This run uses the ASAP7 PDK with modified .lib files. The gates' delay, capacitance and power values were changed, so the results differ from those of the original ASAP7. The other PDK files (.lef, .gds, wire RC) are unchanged.

File: config.mk
export PLATFORM = asap7
export DESIGN_NAME = button_conditioner
export DESIGN_NICKNAME = d
export VERILOG_FILES = /design/src/rtl/button_conditioner.sv
export SDC_FILE = /design/constraint.sdc
export NUM_CORES = 1
export LEC_CHECK = 0
export BUFFER_PORTS_ARGS = -buffer_cell BUFx2_ASAP7_75t_R
export CAP_MARGIN = 10
export CORE_AREA = 1 1 25.8 26
export CORNER = TC
export CTS_CLUSTER_SIZE = 25
export DETAILED_ROUTE_END_ITERATION = 10
export DIE_AREA = 0 0 26.8 27
export PLACE_DENSITY = 0.49
export SKIP_LAST_GASP = 1
export SLEW_MARGIN = 10
export SYNTH_ARGS = -nofsm -noshare
export SYNTH_HDL_FRONTEND = slang
export SYNTH_SLANG_ARGS = --single-unit
export TC_NLDM_LIB_FILES = /design/modified/asap7sc7p5t_AO_RVT_TT_nldm_211120.lib /design/modified/asap7sc7p5t_INVBUF_RVT_TT_nldm_220122.lib /design/modified/asap7sc7p5t_OA_RVT_TT_nldm_211120.lib /design/modified/asap7sc7p5t_SIMPLE_RVT_TT_nldm_211120.lib /design/modified/asap7sc7p5t_SEQ_RVT_TT_nldm_220123.lib
File: constraint.sdc
# times in ps, capacitances in fF
create_clock -name clk -period 690 [get_ports clk]
set_input_delay 138 -clock clk [delete_from_list [all_inputs] [get_ports clk]]
set_output_delay 138 -clock clk [all_outputs]
set_load 1 [all_outputs]
File: src/rtl/button_conditioner.sv
// Button input stage: two-flop synchroniser, per-channel debounce, press/release edge pulses
// and a typematic move strobe, so a held button produces steady paddle motion.
module button_conditioner #(
  parameter int NUM_BUTTONS       = 4,
  parameter bit BUTTON_ACTIVE_LOW = 1'b1,
  parameter int DEBOUNCE_CYCLES   = 1_000_000,
  parameter int REPEAT_DELAY      = 25_000_000,
  parameter int REPEAT_PERIOD     = 5_000_000
) (
  input  logic                   clk,
  input  logic                   rst_n,
  input  logic [NUM_BUTTONS-1:0] btn_raw,
  output logic [NUM_BUTTONS-1:0] btn_level,
  output logic [NUM_BUTTONS-1:0] btn_press,
  output logic [NUM_BUTTONS-1:0] btn_release,
  output logic [NUM_BUTTONS-1:0] btn_move
);

  localparam int DB_W    = $clog2(DEBOUNCE_CYCLES + 1);
  localparam int RPT_MAX = (REPEAT_DELAY > REPEAT_PERIOD) ? REPEAT_DELAY : REPEAT_PERIOD;
  localparam int RC_W    = $clog2(RPT_MAX + 1);

  localparam logic [DB_W-1:0] DB_LAST     = DB_W'(DEBOUNCE_CYCLES - 1);
  localparam logic [DB_W-1:0] DB_ONE      = DB_W'(1);
  localparam logic [RC_W-1:0] DELAY_LAST  = RC_W'(REPEAT_DELAY - 1);
  localparam logic [RC_W-1:0] PERIOD_LAST = RC_W'(REPEAT_PERIOD - 1);
  localparam logic [RC_W-1:0] RC_ONE      = RC_W'(1);

  // Sync flops reset to the raw pin value meaning "not pressed".
  localparam logic [NUM_BUTTONS-1:0] RAW_IDLE = {NUM_BUTTONS{BUTTON_ACTIVE_LOW}};

  typedef enum logic [1:0] {
    IDLE   = 2'd0,
    HOLD   = 2'd1,
    REPEAT = 2'd2
  } rpt_state_t;

  logic [NUM_BUTTONS-1:0] sync1_reg;
  logic [NUM_BUTTONS-1:0] sync2_reg;
  logic [NUM_BUTTONS-1:0] btn_sync;

  always_ff @(posedge clk or negedge rst_n) begin
    if (!rst_n) begin
      sync1_reg <= RAW_IDLE;
      sync2_reg <= RAW_IDLE;
    end else begin
      sync1_reg <= btn_raw;
      sync2_reg <= sync1_reg;
    end
  end

  assign btn_sync = BUTTON_ACTIVE_LOW ? ~sync2_reg : sync2_reg;

  genvar gi;
  generate
    for (gi = 0; gi < NUM_BUTTONS; gi++) begin : g_chan
      logic            level_reg, level_next;
      logic            prev_reg;
      logic            press_reg;
      logic            release_reg;
      logic [DB_W-1:0] db_cnt_reg, db_cnt_next;
      rpt_state_t      state_reg, state_next;
      logic [RC_W-1:0] rcnt_reg, rcnt_next;
      logic            move_reg, move_next;
      logic            rise;
      logic            fall;

      // Any sample that agrees with the accepted level restarts the stability count.
      always_comb begin
        db_cnt_next = '0;
        level_next  = level_reg;
        if (btn_sync[gi] != level_reg) begin
          if (db_cnt_reg == DB_LAST) begin
            level_next = ~level_reg;
          end else begin
            db_cnt_next = db_cnt_reg + DB_ONE;
          end
        end
      end

      assign rise = level_reg & ~prev_reg;
      assign fall = ~level_reg & prev_reg;

      always_ff @(posedge clk or negedge rst_n) begin
        if (!rst_n) begin
          db_cnt_reg  <= '0;
          level_reg   <= 1'b0;
          prev_reg    <= 1'b0;
          press_reg   <= 1'b0;
          release_reg <= 1'b0;
        end else begin
          db_cnt_reg  <= db_cnt_next;
          level_reg   <= level_next;
          prev_reg    <= level_reg;
          press_reg   <= rise;
          release_reg <= fall;
        end
      end

      always_ff @(posedge clk or negedge rst_n) begin
        if (!rst_n) begin
          state_reg <= IDLE;
          rcnt_reg  <= '0;
          move_reg  <= 1'b0;
        end else begin
          state_reg <= state_next;
          rcnt_reg  <= rcnt_next;
          move_reg  <= move_next;
        end
      end

      // A released level forces IDLE ahead of any strobe that happens to be due.
      always_comb begin
        state_next = state_reg;
        rcnt_next  = rcnt_reg;
        if (!level_reg) begin
          state_next = IDLE;
          rcnt_next  = '0;
        end else begin
          case (state_reg)
            IDLE: begin
              rcnt_next = '0;
              if (rise) state_next = HOLD;
            end
            HOLD: begin
              if (rcnt_reg == DELAY_LAST) begin
                state_next = REPEAT;
                rcnt_next  = '0;
              end else begin
                rcnt_next = rcnt_reg + RC_ONE;
              end
            end
            REPEAT: begin
              if (rcnt_reg == PERIOD_LAST) rcnt_next = '0;
              else                         rcnt_next = rcnt_reg + RC_ONE;
            end
            default: begin
              state_next = IDLE;
              rcnt_next  = '0;
            end
          endcase
        end
      end

      always_comb begin
        move_next = 1'b0;
        if (level_reg) begin
          case (state_reg)
            IDLE:    move_next = rise;
            HOLD:    move_next = (rcnt_reg == DELAY_LAST);
            REPEAT:  move_next = (rcnt_reg == PERIOD_LAST);
            default: move_next = 1'b0;
          endcase
        end
      end

      assign btn_level[gi]   = level_reg;
      assign btn_press[gi]   = press_reg;
      assign btn_release[gi] = release_reg;
      assign btn_move[gi]    = move_reg;
    end
  endgenerate

endmodule

File: asap7_excerpts/config.mk
# Excerpt of asap7/config.mk
# A value set with ?= is a default, which the design's own settings replace.
export DONT_USE_CELLS          = *x1p*_ASAP7* *xp*_ASAP7*
export DONT_USE_CELLS          += SDF* ICG*
export MIN_ROUTING_LAYER       ?= M2
export MIN_CLK_ROUTING_LAYER   ?= M4
export MAX_ROUTING_LAYER       ?= M7
File: asap7_excerpts/tech.lef
# Excerpt of asap7/lef/asap7_tech_1x_201209.lef
LAYER M2
  TYPE ROUTING ;
  DIRECTION HORIZONTAL ;
  WIDTH 0.018 ;
  PITCH 0.045 0.036 ;
END M2
LAYER M3
  TYPE ROUTING ;
  DIRECTION VERTICAL ;
  PITCH 0.036 ;
  WIDTH 0.018 ;
END M3
LAYER M4
  TYPE ROUTING ;
  DIRECTION HORIZONTAL ;
  PITCH 0.048 ;
  WIDTH 0.024 ;
END M4
LAYER M5
  TYPE ROUTING ;
  DIRECTION VERTICAL ;
  PITCH 0.048 ;
  WIDTH 0.024 ;
END M5
LAYER M6
  TYPE ROUTING ;
  DIRECTION HORIZONTAL ;
  PITCH 0.064 ;
  WIDTH 0.032 ;
END M6
LAYER M7
  TYPE ROUTING ;
  DIRECTION VERTICAL ;
  PITCH 0.064 ;
  WIDTH 0.032 ;
  TYPE ROUTING ;
  DIRECTION VERTICAL ;
END M7
# Excerpt of asap7/lef/asap7sc7p5t_28_R_1x_220121a.lef
SITE asap7sc7p5t
  CLASS CORE ;
  SIZE 0.054 BY 0.270 ;
END asap7sc7p5t
File: asap7_excerpts/setRC.tcl
# Excerpt of asap7/setRC.tcl
# kohm/um and fF/um, for estimates until the routed wires are extracted.
set_layer_rc -layer M2 -resistance 4.62311E-02 -capacitance 1.84542E-01
set_layer_rc -layer M3 -resistance 3.63251E-02 -capacitance 1.53955E-01
set_layer_rc -layer M4 -resistance 2.03083E-02 -capacitance 1.89434E-01
set_layer_rc -layer M5 -resistance 1.93005E-02 -capacitance 1.71593E-01
set_layer_rc -layer M6 -resistance 1.18619E-02 -capacitance 1.76146E-01
set_layer_rc -layer M7 -resistance 1.25311E-02 -capacitance 1.47030E-01
set_wire_rc -signal -resistance 3.23151E-02 -capacitance 1.73323E-01
set_wire_rc -clock -resistance 5.13971E-02 -capacitance 1.44549E-01
File: asap7_excerpts/modified/cells.lib
/* modified .lib (not the original values) */
/* Excerpt of the modified library that the flow read. It holds, for a selection of cell families,
   the type with the most total area after synthesis (run 1). It also covers part of the worst setup
   path after synthesis (run 1). Some of that path's arcs have their delay table, with only the
   index points near the path's slews and loads. Where several tables fit an arc's edges, the
   slowest sets its delay; tables that set no delay on this path are left out. The other tables are
   samples, cut to their first index points. All files have the units and conditions of the first.
   Everything else is left out. */
/* /design/modified/asap7sc7p5t_AO_RVT_TT_nldm_211120.lib (modified) */
library (asap7sc7p5t_AO_RVT_TT_nldm_211120) {
  delay_model : table_lookup;
  capacitive_load_unit (1,ff);
  leakage_power_unit : "1pW";
  time_unit : "1ps";
  voltage_unit : "1V";
  input_threshold_pct_fall : 50;
  input_threshold_pct_rise : 50;
  nom_voltage : 0.7;
  output_threshold_pct_fall : 50;
  output_threshold_pct_rise : 50;
  slew_lower_threshold_pct_fall : 10;
  slew_lower_threshold_pct_rise : 10;
  slew_upper_threshold_pct_fall : 90;
  slew_upper_threshold_pct_rise : 90;
  lu_table_template (delay_template_7x7_x1) {
    variable_1 : input_net_transition;
    variable_2 : total_output_net_capacitance;
  }
  cell (AO21x1_ASAP7_75t_R) {
    area : 0.08748;
    leakage_power () {
      value : 143.173;
    }
    pin (Y) {
      direction : output;
      function : "(A1 * A2) + (B)";
      timing () {
        related_pin : "A1";
        timing_sense : positive_unate;
        timing_type : combinational;
        cell_rise (delay_template_7x7_x1) {
          index_1 ("5, 10");
          index_2 ("0.72, 1.44");
          values ( \
            "12.1165, 14.4947", \
            "12.9216, 15.2986" \
          );
        }
      }
    }
    pin (A1) {
      direction : input;
      capacitance : 0.556025;
    }
    pin (A2) {
      direction : input;
      capacitance : 0.57002;
    }
    pin (B) {
      direction : input;
      capacitance : 0.570737;
    }
  }
}
/* /design/modified/asap7sc7p5t_INVBUF_RVT_TT_nldm_220122.lib (modified) */
library (asap7sc7p5t_INVBUF_RVT_TT_nldm_211120) {
  lu_table_template (delay_template_7x7_x1) {
    variable_1 : input_net_transition;
    variable_2 : total_output_net_capacitance;
  }
  cell (BUFx2_ASAP7_75t_R) {
    area : 0.0729;
    leakage_power () {
      value : 184.175;
    }
    pin (Y) {
      direction : output;
      function : "A";
      timing () {
        related_pin : "A";
        timing_sense : positive_unate;
        timing_type : combinational;
        cell_rise (delay_template_7x7_x1) {
          index_1 ("5, 10, 20");
          index_2 ("1.44, 2.88");
          values ( \
            "22.1094, 26.4382", \
            "24.4303, 28.6681", \
            "28.6479, 32.9143" \
          );
        }
      }
    }
    pin (A) {
      direction : input;
      capacitance : 0.78539;
    }
  }
  cell (INVx1_ASAP7_75t_R) {
    area : 0.04374;
    leakage_power () {
      value : 64.4601;
    }
    pin (Y) {
      direction : output;
      function : "!A";
      timing () {
        related_pin : "A";
        timing_sense : negative_unate;
        timing_type : combinational;
        cell_rise (delay_template_7x7_x1) {
          index_1 ("5, 10");
          index_2 ("0.72, 1.44");
          values ( \
            "8.21951, 11.7111", \
            "10.3522, 13.8229" \
          );
        }
      }
    }
    pin (A) {
      direction : input;
      capacitance : 0.632327;
    }
  }
}
/* /design/modified/asap7sc7p5t_OA_RVT_TT_nldm_211120.lib (modified) */
library (asap7sc7p5t_OA_RVT_TT_nldm_211120) {
  lu_table_template (delay_template_7x7_x1) {
    variable_1 : input_net_transition;
    variable_2 : total_output_net_capacitance;
  }
  cell (OAI21x1_ASAP7_75t_R) {
    area : 0.11664;
    leakage_power () {
      value : 142.887;
    }
    pin (Y) {
      direction : output;
      function : "(!A1 * !A2) + (!B)";
      timing () {
        related_pin : "A1";
        timing_sense : negative_unate;
        timing_type : combinational;
        cell_rise (delay_template_7x7_x1) {
          index_1 ("5, 10, 20");
          index_2 ("0.72, 1.44, 2.88");
          values ( \
            "13.1211, 16.7404, 23.9232", \
            "15.0477, 18.7033, 25.9315", \
            "19.0439, 22.8892, 30.1426" \
          );
        }
      }
    }
    pin (A1) {
      direction : input;
      capacitance : 1.54624;
    }
    pin (A2) {
      direction : input;
      capacitance : 1.32397;
    }
    pin (B) {
      direction : input;
      capacitance : 1.73846;
    }
  }
}
/* /design/modified/asap7sc7p5t_SIMPLE_RVT_TT_nldm_211120.lib (modified) */
library (asap7sc7p5t_SIMPLE_RVT_TT_nldm_211120) {
  lu_table_template (delay_template_7x7_x1) {
    variable_1 : input_net_transition;
    variable_2 : total_output_net_capacitance;
  }
  power_lut_template (power_template_7x7_x1) {
    variable_1 : input_transition_time;
    variable_2 : total_output_net_capacitance;
  }
  cell (AND2x2_ASAP7_75t_R) {
    area : 0.08748;
    pin (Y) {
      direction : output;
      function : "(A * B)";
      timing () {
        related_pin : "B";
        timing_sense : positive_unate;
        timing_type : combinational;
        cell_rise (delay_template_7x7_x1) {
          index_1 ("10, 20");
          index_2 ("1.44, 2.88");
          values ( \
            "27.9859, 32.781", \
            "32.0398, 36.7996" \
          );
        }
      }
    }
    pin (A) {
      direction : input;
      capacitance : 0.720156;
    }
    pin (B) {
      direction : input;
      capacitance : 0.78422;
    }
  }
  cell (AND3x1_ASAP7_75t_R) {
    area : 0.08748;
    leakage_power () {
      value : 119.904;
    }
    pin (Y) {
      direction : output;
      function : "(A * B * C)";
      internal_power () {
        related_pin : "C";
        rise_power (power_template_7x7_x1) {
          index_1 ("5, 10, 20");
          index_2 ("0.72, 1.44, 2.88");
          values ( \
            "0.0884578, 0.0923165, 0.0964638", \
            "0.085549, 0.0892308, 0.093403", \
            "0.0812606, 0.0846011, 0.0866736" \
          );
        }
      }
    }
    pin (A) {
      direction : input;
      capacitance : 0.878735;
    }
    pin (B) {
      direction : input;
      capacitance : 0.823992;
    }
    pin (C) {
      direction : input;
      capacitance : 0.822912;
    }
  }
  cell (NAND2x1_ASAP7_75t_R) {
    area : 0.08748;
    leakage_power () {
      value : 105.833;
    }
    pin (Y) {
      direction : output;
      function : "(!A) + (!B)";
      timing () {
        related_pin : "A";
        timing_sense : negative_unate;
        timing_type : combinational;
        cell_rise (delay_template_7x7_x1) {
          index_1 ("5, 10, 20");
          index_2 ("0.72, 1.44");
          values ( \
            "12.7638, 16.4098", \
            "14.8738, 18.6394", \
            "19.3734, 23.068" \
          );
        }
      }
      internal_power () {
        related_pin : "B";
        rise_power (power_template_7x7_x1) {
          index_1 ("5, 10");
          index_2 ("0.72, 1.44, 2.88");
          values ( \
            "0.158994, 0.165319, 0.170441", \
            "0.152739, 0.157694, 0.163426" \
          );
        }
      }
    }
    pin (A) {
      direction : input;
      capacitance : 1.109;
    }
    pin (B) {
      direction : input;
      capacitance : 1.10917;
    }
  }
  cell (NOR2x1_ASAP7_75t_R) {
    area : 0.08748;
    leakage_power () {
      value : 92.731;
    }
    pin (Y) {
      direction : output;
      function : "(!A * !B)";
      timing () {
        related_pin : "A";
        timing_sense : negative_unate;
        timing_type : combinational;
        cell_rise (delay_template_7x7_x1) {
          index_1 ("5, 10");
          index_2 ("0.72, 1.44, 2.88");
          values ( \
            "7.40693, 9.64603, 14.0571", \
            "8.60691, 10.8637, 15.2977" \
          );
        }
      }
    }
    pin (A) {
      direction : input;
      capacitance : 1.09148;
    }
    pin (B) {
      direction : input;
      capacitance : 1.10873;
    }
  }
  cell (OR3x1_ASAP7_75t_R) {
    area : 0.08748;
    leakage_power () {
      value : 111.629;
    }
    pin (Y) {
      direction : output;
      function : "(A) + (B) + (C)";
    }
    pin (A) {
      direction : input;
      capacitance : 0.680235;
    }
    pin (B) {
      direction : input;
      capacitance : 0.636021;
    }
    pin (C) {
      direction : input;
      capacitance : 0.63635;
    }
  }
  cell (OR4x1_ASAP7_75t_R) {
    area : 0.10206;
    pin (Y) {
      direction : output;
      function : "(A) + (B) + (C) + (D)";
      timing () {
        related_pin : "D";
        timing_sense : positive_unate;
        timing_type : combinational;
        cell_fall (delay_template_7x7_x1) {
          index_1 ("40, 80");
          index_2 ("1.44, 2.88");
          values ( \
            "58.3152, 66.4543", \
            "64.5451, 73.007" \
          );
        }
      }
    }
    pin (A) {
      direction : input;
      capacitance : 0.685601;
    }
    pin (B) {
      direction : input;
      capacitance : 0.634633;
    }
    pin (C) {
      direction : input;
      capacitance : 0.629944;
    }
    pin (D) {
      direction : input;
      capacitance : 0.652317;
    }
  }
  cell (OR5x1_ASAP7_75t_R) {
    area : 0.11664;
    pin (Y) {
      direction : output;
      function : "(A) + (B) + (C) + (D) + (E)";
      timing () {
        related_pin : "E";
        timing_sense : positive_unate;
        timing_type : combinational;
        cell_fall (delay_template_7x7_x1) {
          index_1 ("40, 80, 160");
          index_2 ("2.88, 5.76");
          values ( \
            "78.684, 93.3876", \
            "84.9245, 99.7635", \
            "93.1789, 108.362" \
          );
        }
      }
    }
    pin (A) {
      direction : input;
      capacitance : 0.59416;
    }
    pin (B) {
      direction : input;
      capacitance : 0.540117;
    }
    pin (C) {
      direction : input;
      capacitance : 0.538207;
    }
    pin (D) {
      direction : input;
      capacitance : 0.538931;
    }
    pin (E) {
      direction : input;
      capacitance : 0.581836;
    }
  }
  cell (TIEHIx1_ASAP7_75t_R) {
    area : 0.04374;
    leakage_power () {
      value : 1.45554;
    }
    pin (H) {
      direction : output;
      function : "1";
    }
  }
  cell (XOR2x2_ASAP7_75t_R) {
    area : 0.16038;
    leakage_power () {
      value : 399.623;
    }
    pin (Y) {
      direction : output;
      function : "(A * !B) + (!A * B)";
      timing () {
        related_pin : "B";
        timing_sense : negative_unate;
        timing_type : combinational;
        when : "A";
        cell_rise (delay_template_7x7_x1) {
          index_1 ("20, 40, 80");
          index_2 ("1.44, 2.88");
          values ( \
            "48.6838, 53.5731", \
            "56.2643, 61.2384", \
            "67.0821, 71.9686" \
          );
        }
      }
    }
    pin (A) {
      direction : input;
      capacitance : 1.08659;
    }
    pin (B) {
      direction : input;
      capacitance : 1.147;
    }
  }
}
/* /design/modified/asap7sc7p5t_SEQ_RVT_TT_nldm_220123.lib (modified) */
library (asap7sc7p5t_SEQ_RVT_TT_nldm_220123) {
  lu_table_template (delay_template_7x7) {
    variable_1 : input_net_transition;
    variable_2 : total_output_net_capacitance;
  }
  power_lut_template (passive_power_template_7x1) {
    variable_1 : input_transition_time;
  }
  cell (DFFASRHQNx1_ASAP7_75t_R) {
    area : 0.37908;
    leakage_power () {
      value : 470.345;
    }
    pin (QN) {
      direction : output;
      function : "IQN";
      timing () {
        related_pin : "CLK";
        timing_sense : non_unate;
        timing_type : rising_edge;
        cell_fall (delay_template_7x7) {
          index_1 ("5, 10, 20");
          index_2 ("2.88, 5.76");
          values ( \
            "69.2326, 83.0647", \
            "71.0138, 84.8457", \
            "74.4754, 88.3098" \
          );
        }
      }
    }
    pin (CLK) {
      direction : input;
      capacitance : 0.569366;
      internal_power () {
        when : "(!D * !RESETN * !SETN * !QN)";
        rise_power (passive_power_template_7x1) {
          index_1 ("5, 10");
          values ( \
            "0.234972, 0.232415" \
          );
        }
      }
    }
    pin (D) {
      direction : input;
      capacitance : 0.690865;
    }
    pin (RESETN) {
      direction : input;
      capacitance : 0.909942;
    }
    pin (SETN) {
      direction : input;
      capacitance : 1.32772;
    }
    ff (IQN,IQNN) {
      clear : "!SETN";
      clocked_on : "CLK";
      next_state : "!D";
      preset : "!RESETN";
    }
  }
}
(results with the modified .lib)
* Cells and area after synthesis (run 1), for the excerpt's cell types
** Cells by type
- DFFASRHQNx1 :: count 216, area of all instances 81.881 um^2
- AND3x1 :: count 133, area of all instances 11.635 um^2
- NAND2x1 :: count 106, area of all instances 9.273 um^2
- OR3x1 :: count 75, area of all instances 6.561 um^2
- AND2x2 :: count 67, area of all instances 5.861 um^2
- XOR2x2 :: count 34, area of all instances 5.453 um^2
- OAI21x1 :: count 37, area of all instances 4.316 um^2
- OR4x1 :: count 41, area of all instances 4.184 um^2
- INVx1 :: count 72, area of all instances 3.149 um^2
- OR5x1 :: count 23, area of all instances 2.683 um^2
- BUFx2 :: count 27, area of all instances 1.968 um^2
- NOR2x1 :: count 13, area of all instances 1.137 um^2
- AO21x1 :: count 9, area of all instances 0.787 um^2
- TIEHIx1 :: count 1, area of all instances 0.044 um^2
- other types (16) :: count 118, area of all instances 12.918 um^2
- all cells :: count 972, area of all instances 151.851 um^2

* Slew, load and delay along the worst setup path after synthesis (run 1)
OpenSTA, ideal clock, no wires.
** Start of the path
- Kind :: register to register
- Launch clock arrival :: 0.0 ps
** Arc by arc
- DFFASRHQNx1 :: arc CLK->QN, edge in and out rise->fall, input transition 0.0 ps, fanout 5, load capacitance 4.38 fF, arc delay 74.7 ps
- OR5x1 :: arc E->Y, edge in and out fall->fall, input transition 49.1 ps, fanout 6, load capacitance 4.34 fF, arc delay 87.6 ps
- OR5x1 :: arc D->Y, edge in and out fall->fall, input transition 50.9 ps, fanout 4, load capacitance 3.09 fF, arc delay 81.4 ps
- OR5x1 :: arc E->Y, edge in and out fall->fall, input transition 41.2 ps, fanout 5, load capacitance 3.80 fF, arc delay 83.6 ps
- OR4x1 :: arc D->Y, edge in and out fall->fall, input transition 46.8 ps, fanout 2, load capacitance 1.94 fF, arc delay 62.2 ps
- XOR2x2 :: arc B->Y, edge in and out fall->rise, input transition 28.3 ps, fanout 1, load capacitance 0.78 fF, arc delay 49.6 ps
- AND2x2 :: arc B->Y, edge in and out rise->rise, input transition 13.0 ps, fanout 1, load capacitance 0.69 fF, arc delay 26.7 ps
** End of the path
- Arrival :: 465.7 ps
- Required time :: 667.8 ps
- Setup slack :: 202.0 ps

(results with the modified .lib)
==> results.sh, run 1 <==
export IMPL_p_leak_nw=153
export IMPL_skew_ps=13.0
export IMPL_holdPathStages=1
export IMPL_io_buffer_count=21
export IMPL_gp_routability_congestion=0.531
export IMPL_core_sq_um=614
export IMPL_yosysSeqAreaShare_pct=53.9
export IMPL_die_w_microns=26.8
export IMPL_whs_endpoint="sync1_reg[3]$_DFF_PN1_"
export IMPL_yosysWarnings=1
export IMPL_setup_tns_ps=0
export IMPL_ys_flop_type="DFFASRHQNx1"
export IMPL_clock_tree_root_cell="BUFx8"
export IMPL_fin_ws_ps=161
export IMPL_avgSynthCellArea_sq_um=0.156
export IMPL_peakVddDrop_v=0.00146
export IMPL_drt_pass1_iter_count=3
export IMPL_critPathMostFrequentCell="OR3x1"
export IMPL_overflow=0
export IMPL_nets=1201
export IMPL_fmax_ghz=1.89
export IMPL_dp_hpwl_mm=1.66
export IMPL_rsz0062_at_grt="false"
export IMPL_dieArea_sq_um=724
export IMPL_cts_sinks=216
export IMPL_register_area_sq_um=81.9
export IMPL_htreeDepth=1
export IMPL_max_slew_margin_pct=14.8
export IMPL_largest_reg_flops=100
export IMPL_cp_data_arrival_time_ps=623
export IMPL_clk_pin_slew_ps=25
export IMPL_layout_min_cycle_time_ps=529
export IMPL_hold_viol_final=0
export IMPL_ys_ff_latch=216
export IMPL_post_place_ws_ps=167
export IMPL_hp_start="btn_raw[3]"
export IMPL_diodes=0
export IMPL_async_flop_share_pct=100
export IMPL_r2r_slack_ps=161
export IMPL_wire_per_inst_microns=1.80
export IMPL_drtIter0Drc=210
export IMPL_ios=22
export IMPL_synth_top_cell_by_area="DFFASRHQNx1"
export IMPL_initial_utilization_pct=24.7
export IMPL_yosys_top_cells_area="DFFASRHQNx1, AND3x1, NAND2x1, OR3x1, AND2x2"
export IMPL_die_h_microns=27
export IMPL_rows=92
export IMPL_max_cap_violations=0
export IMPL_critPathCaptureType="register"
export IMPL_start_kind="register"
export IMPL_cts_tree="done"
export IMPL_cts_buffers=13
export IMPL_yosys_area_top_type_share_pct=53.9
export IMPL_maxSlewViolCount=0
export IMPL_grt_usage_pct=4.11
export IMPL_finalCritPeriodShare_pct=76.6
export IMPL_postRouteAntennaNets=0
export IMPL_drcViolationCount=0
export IMPL_drive_above_1_share_pct=18.4
export IMPL_grt_max_degree=82
export IMPL_hold_buffers=0
export IMPL_place_area_sq_um=166
export IMPL_worstSetupPathType="register to register"
export IMPL_via_count=9236
export IMPL_grt_pass1_vias=8558
export IMPL_ctsResizeCount=0
export IMPL_required_ps=784
export IMPL_routed_wl_mm=2.50
export IMPL_worstReg2RegStart="g_chan[0].rcnt_reg[0]$_DFF_PN0_"
export IMPL_p_per_area_mw_per_mm2=2640
export IMPL_cp_max_fo=12
export IMPL_worstRegToRegCells=6
export IMPL_area_growth_pct=12.9
export IMPL_synth_cells=972
export IMPL_clkLatencyLatePin_ps=119
export IMPL_n_fill_cell=2734
export IMPL_synth_cell_types=30
export IMPL_postCtsSetupRepairBufs=0
export IMPL_hold_path_class="input port to register"
export IMPL_netlist_area_sq_um=152
export IMPL_multi_input_area_sq_um=64.3
export IMPL_finalSetupViolCount=0
export IMPL_grt_pass1_wl_mm=4.14
export IMPL_slowest_stage="OR5x1"
export IMPL_r2r_end="g_chan[0].rcnt_reg[24]$_DFF_PN0_"
export IMPL_status="finished clean"
export IMPL_worstMarginPinSlew_ps=273
export IMPL_slowest_delay_ps=98
export IMPL_design_area_sq_um=171
export IMPL_vias_per_cell=6.67
export IMPL_worstPathCellList="OR5x1, OR3x1, OR3x1, OR4x1, XOR2x2, AND2x2"
export IMPL_clock_path_buffers=3
layout by cell type (no fill, tap or decap), drive strengths merged, types with 2 or more instances in the layout:
cell | Yosys | routed
OR4 | 42 | 42
OR5 | 23 | 23
AOI211 | 4 | 4
OR3 | 75 | 75
NOR2 | 13 | 13
AOI21 | 2 | 2
OA211 | 5 | 5
INV | 72 | 75
AO21 | 9 | 9
XOR2 | 34 | 34
AND5 | 4 | 4
AND2 | 67 | 67
TIEHI | 1 | 216
NAND2 | 106 | 106
OAI21 | 37 | 37
OA21 | 8 | 8
DFFASRHQN | 216 | 216
XNOR2 | 15 | 15
BUF | 33 | 40
OR2 | 47 | 47
CKINVDC | 0 | 3
AND4 | 21 | 21
AND3 | 133 | 133
logic make-up (layout without fill, tap and decap cells):
logic type / count (synthesis) / in the layout / share of synthesized area [%]
AO/OA/AOI/OAI: 69 / 69 / 5.31
XOR/XNOR: 49 / 49 / 5.19
buffers and inverters: 105 / 118 / 3.72
other: 1 / 216 / 0.0288
AND/OR/NAND/NOR: 532 / 532 / 31.8
flip-flops: 216 / 216 / 53.9
worst max-delay path: cells and delay by family, from the launching register on:
kind / cells / cell delay (ps)
simple gates: 5 / 366
xor+xnor: 1 / 52
flops: 1 / 86
worst max-delay path by stage:
stage,startpoint,end,slack (ps),cells past startpoint
final,g_chan[0].rcnt_reg[0]$_DFF_PN0_,g_chan[0].rcnt_reg[24]$_DFF_PN0_,161,6
after global routing,g_chan[0].rcnt_reg[0]$_DFF_PN0_,g_chan[0].rcnt_reg[24]$_DFF_PN0_,148,6
after CTS,g_chan[0].rcnt_reg[0]$_DFF_PN0_,g_chan[0].rcnt_reg[24]$_DFF_PN0_,161,6
after detailed placement,g_chan[0].rcnt_reg[0]$_DFF_PN0_,g_chan[0].rcnt_reg[24]$_DFF_PN0_,167,6
after global placement,g_chan[0].rcnt_reg[0]$_DFF_PN0_,g_chan[0].rcnt_reg[24]$_DFF_PN0_,170,6
after floorplan,g_chan[2].db_cnt_reg[0]$_DFF_PN0_,g_chan[2].db_cnt_reg[19]$_DFF_PN0_,202,6
layer usage:
layer	share of wire (%)	track usage (%)	vias up	wire [microns]
M1	-	-	3539	-
M2	46	10.2	5429	1140
M3	48	8.26	238	1210
M4	4.5	0.817	30	113
M5	1.6	0.739	0	39
M6	0	0	0	0
M7	0	0	-	0
per-stage QoR:
step | utilization, % | std cells | total power, W | hold slack, ps
2_1_floorplan | - | 1187 | 0.000208 | 50.5
3_3_place_gp | 27.1 | 1364 | 0.000219 | 51.3
3_5_place_dp | 27.1 | 1364 | 0.000219 | 50.9
4_1_cts | 27.9 | 1384 | 0.000462 | 18.5
5_1_grt | 27.9 | 1384 | 0.000474 | 15.9
6_report | 27.9 | 1384 | 0.000453 | 22.9
cell usage after synthesis, types with 4 or more instances:
cell,instances
INVx1,72
AND3x1,133
OR2x2,47
OR4x1,41
OA21x2,8
NAND2x1,106
BUFx3,6
OR3x1,75
AND4x1,21
DFFASRHQNx1,216
NOR2x1,13
AND2x2,67
AOI211x1,4
OR5x1,23
XOR2x2,34
AO21x1,9
OAI21x1,37
XNOR2x2,13
AND5x1,4
OA211x2,5
BUFx2,27
power by group:
part / internal [W] / total, W / switching [W]
clock: 0.0000815 / 0.000241 / 0.000160
sequential: 0.000181 / 0.000185 / 0.00000316
combinational: 0.00000392 / 0.0000278 / 0.0000238
final cells by class:
cell class,instances,area share [%]
tap,184,3.13
clock buffer,14,2.26
sequential,216,47.8
multi-input combinational,650,37.5
timing repair buffer,26,1.31
clock inverter,6,0.697
inverter,72,1.84
tie,216,5.51
(Power assumes the default switching activity.)
==> run 2, diff against run 1 <==
Settings changed: ABC_AREA set to 1, CORE_AREA 1 1 25.8 26 to 1 1 28.9 29.1, DIE_AREA 0 0 26.8 27 to 0 0 29.9 30.1, PLACE_DENSITY 0.49 to 0.5.
Clock period 690 ps to 475 ps, I/O delays scaled along.
(results with the modified .lib)
==> run 2 against run 1 <==
Combinational power grew 57%; area after synthesis is 27% higher; routed wire length rose by 21%; flip-flop and latch count unchanged; largest power group unchanged.
==> results.sh, run 2 <==
export IMPL_io_buffer_count=21
export IMPL_cts_sinks=216
export IMPL_drtIter0Drc=162
export IMPL_clock_tree_root_cell="BUFx8"
export IMPL_ys_ff_latch=216
export IMPL_place_area_sq_um=207
export IMPL_netlist_area_sq_um=192
export IMPL_final_cell_mix="NOR2x1, INVx1, DFFASRHQNx1, TIEHIx1, NAND2x1"
export IMPL_grt_pass1_vias=10700
export IMPL_via_count=11200
export IMPL_whs_endpoint="sync1_reg[0]$_DFF_PN1_"
export IMPL_clkLatencyLatePin_ps=119
export IMPL_synth_top_cell_by_area="DFFASRHQNx1"
export IMPL_initial_utilization_pct=24.8
export IMPL_final_core_util_pct=27.4
export IMPL_finalSetupViolCount=0
export IMPL_synth_commonest_cells="NOR2x1, INVx1, DFFASRHQNx1"
export IMPL_design_area_sq_um=212
export IMPL_gp_routability_congestion=0.526
export IMPL_avgSynthCellArea_sq_um=0.141
export IMPL_drt_pass1_iter_count=4
export IMPL_synth_cell_types=33
export IMPL_worstSetupPathType="register to primary output"
export IMPL_cts_buffers=13
export IMPL_rows=103
export IMPL_final_common_cell="NOR2x1"
export IMPL_yosys_area_top_type_share_pct=42.6
export IMPL_wire_per_inst_microns=1.63
export IMPL_die_w_microns=29.9
export IMPL_drcViolationCount=0
export IMPL_hp_start="btn_raw[0]"
export IMPL_die_h_microns=30.1
export IMPL_maxSlewViolCount=0
export IMPL_skew_ps=13.2
export IMPL_finalCritPeriodShare_pct=90.7
export IMPL_holdPathStages=2
export IMPL_worstMarginPinSlew_ps=258
export IMPL_cp_max_fo=7
export IMPL_dieArea_sq_um=900
export IMPL_register_area_sq_um=81.9
export IMPL_ys_flop_type="DFFASRHQNx1"
export IMPL_status="finished clean"
export IMPL_cts_tree="done"
export IMPL_yosys_top_cells_area="DFFASRHQNx1, NOR2x1, NOR3x1, INVx1, AOI21x1"
export IMPL_htreeDepth=1
export IMPL_p_per_area_mw_per_mm2=3060
export IMPL_hold_viol_final=0
export IMPL_multi_input_area_sq_um=94.8
export IMPL_yosysSeqAreaShare_pct=42.6
export IMPL_max_slew_margin_pct=19.5
export IMPL_yosysWarnings=1
export IMPL_core_sq_um=775
export IMPL_cp_data_arrival_time_ps=336
export IMPL_routed_wl_mm=3.03
export IMPL_diodes=0
export IMPL_largest_reg_flops=100
export IMPL_nets=1602
export IMPL_clock_path_buffers=3
export IMPL_post_place_ws_ps=108
export IMPL_max_cap_violations=0
export IMPL_synth_cells=1364
export IMPL_grt_pass1_wl_mm=5.10
export IMPL_holdWs_ps=4.89
export IMPL_overflow=0
export IMPL_synth_most_common_cell="NOR2x1"
export IMPL_critPathCaptureType="primary output"
export IMPL_grt_max_degree=86
export IMPL_fmax_ghz=2.32
export IMPL_ios=22
export IMPL_dp_hpwl_mm=2.19
export IMPL_peakVddDrop_v=0.00180
export IMPL_fin_ws_ps=44.3
export IMPL_async_flop_share_pct=100
export IMPL_setup_tns_ps=0
export IMPL_start_kind="register"
export IMPL_clk_pin_slew_ps=25
export IMPL_area_growth_pct=10.3
export IMPL_r2r_end="g_chan[0].rcnt_reg[7]$_DFF_PN0_"
export IMPL_vias_per_cell=6.00
export IMPL_worstRegToRegCells=10
export IMPL_n_fill_cell=3474
export IMPL_required_ps=380
export IMPL_p_leak_nw=171
export IMPL_hold_path_class="input port to register"
export IMPL_drive_above_1_share_pct=13.4
export IMPL_postRouteAntennaNets=0
export IMPL_layout_min_cycle_time_ps=431
export IMPL_rsz0062_at_grt="false"
export IMPL_worstReg2RegStart="g_chan[0].rcnt_reg[17]$_DFF_PN0_"
export IMPL_r2r_slack_ps=105
export IMPL_grt_usage_pct=4.15
-- run 2: kinds of logic (layout without fill, tap and decap cells) --
group | count (synthesis) | in the layout | share of synthesized area, %
compound gates | 189 | 189 | 11.3
xor+xnor | 41 | 41 | 3.42
buf+inv | 277 | 300 | 8.01
flops | 216 | 216 | 42.6
other cells | 1 | 216 | 0.0228
simple gates | 640 | 640 | 34.7
-- run 2: power by group --
| part | total (W) | internal [W] | switching [W] |
|---|---|---|---|
| Combinational | 0.0000436 | 0.00000597 | 0.0000376 |
| Sequential | 0.000266 | 0.000263 | 0.00000289 |
| Clock | 0.000338 | 0.000113 | 0.000226 |
| Total | 0.000648 | 0.000382 | 0.000266 |
-- run 2: layer usage --
layer / track usage, % / routed length (microns)
M2: 10.2 / 1370
M3: 8.64 / 1510
M4: 0.606 / 105
M5: 0.646 / 44
M6: 0 / 0
M7: 0 / 0
-- run 2: final cells by class --
type | instances | area share [%]
well taps | 258 | 3.55
clock inverters | 8 | 0.241
flip-flops and latches | 216 | 38.6
repair buffers | 36 | 1.40
tie cells | 216 | 4.46
clock buffers | 13 | 1.76
multi-input cells | 870 | 44.8
inverters | 243 | 5.20
-- run 2: worst max-delay path, cell delays in order, from the launching register on --
cell         delay (ps)
DFFASRHQNx1         101
INVx1                69
BUFx2                46
-- run 2: worst max-delay path by stage --
stage,start,end,slack [ps],cells past startpoint
5_1_grt,g_chan[1].level_reg$_DFFE_PN0P_,btn_level[1],24,2
3_5_place_dp,g_chan[0].rcnt_reg[17]$_DFF_PN0_,g_chan[0].rcnt_reg[7]$_DFF_PN0_,108,10
3_3_place_gp,g_chan[0].rcnt_reg[17]$_DFF_PN0_,g_chan[0].rcnt_reg[7]$_DFF_PN0_,112,10
4_1_cts,g_chan[1].level_reg$_DFFE_PN0P_,btn_level[1],30,2
6_report,g_chan[1].level_reg$_DFFE_PN0P_,btn_level[1],44,2
2_1_floorplan,g_chan[1].rcnt_reg[10]$_DFF_PN0_,g_chan[1].rcnt_reg[14]$_DFF_PN0_,167,10
-- run 2: what timing repair did --
action / 4_1_cts / 5_1_grt
endpoints found under the hold margin: 5 / 0
gates resized for setup: 0 / 0
hold buffers: 6 / 0
setup buffers: 0 / 0
-- run 2: through the flow --
stage	instances	total power [W]
after detailed placement	1833	0.000318
after floorplan	1579	0.000301
after CTS	1860	0.000660
after global routing	1860	0.000678
final	1860	0.000648
after global placement	1833	0.000318
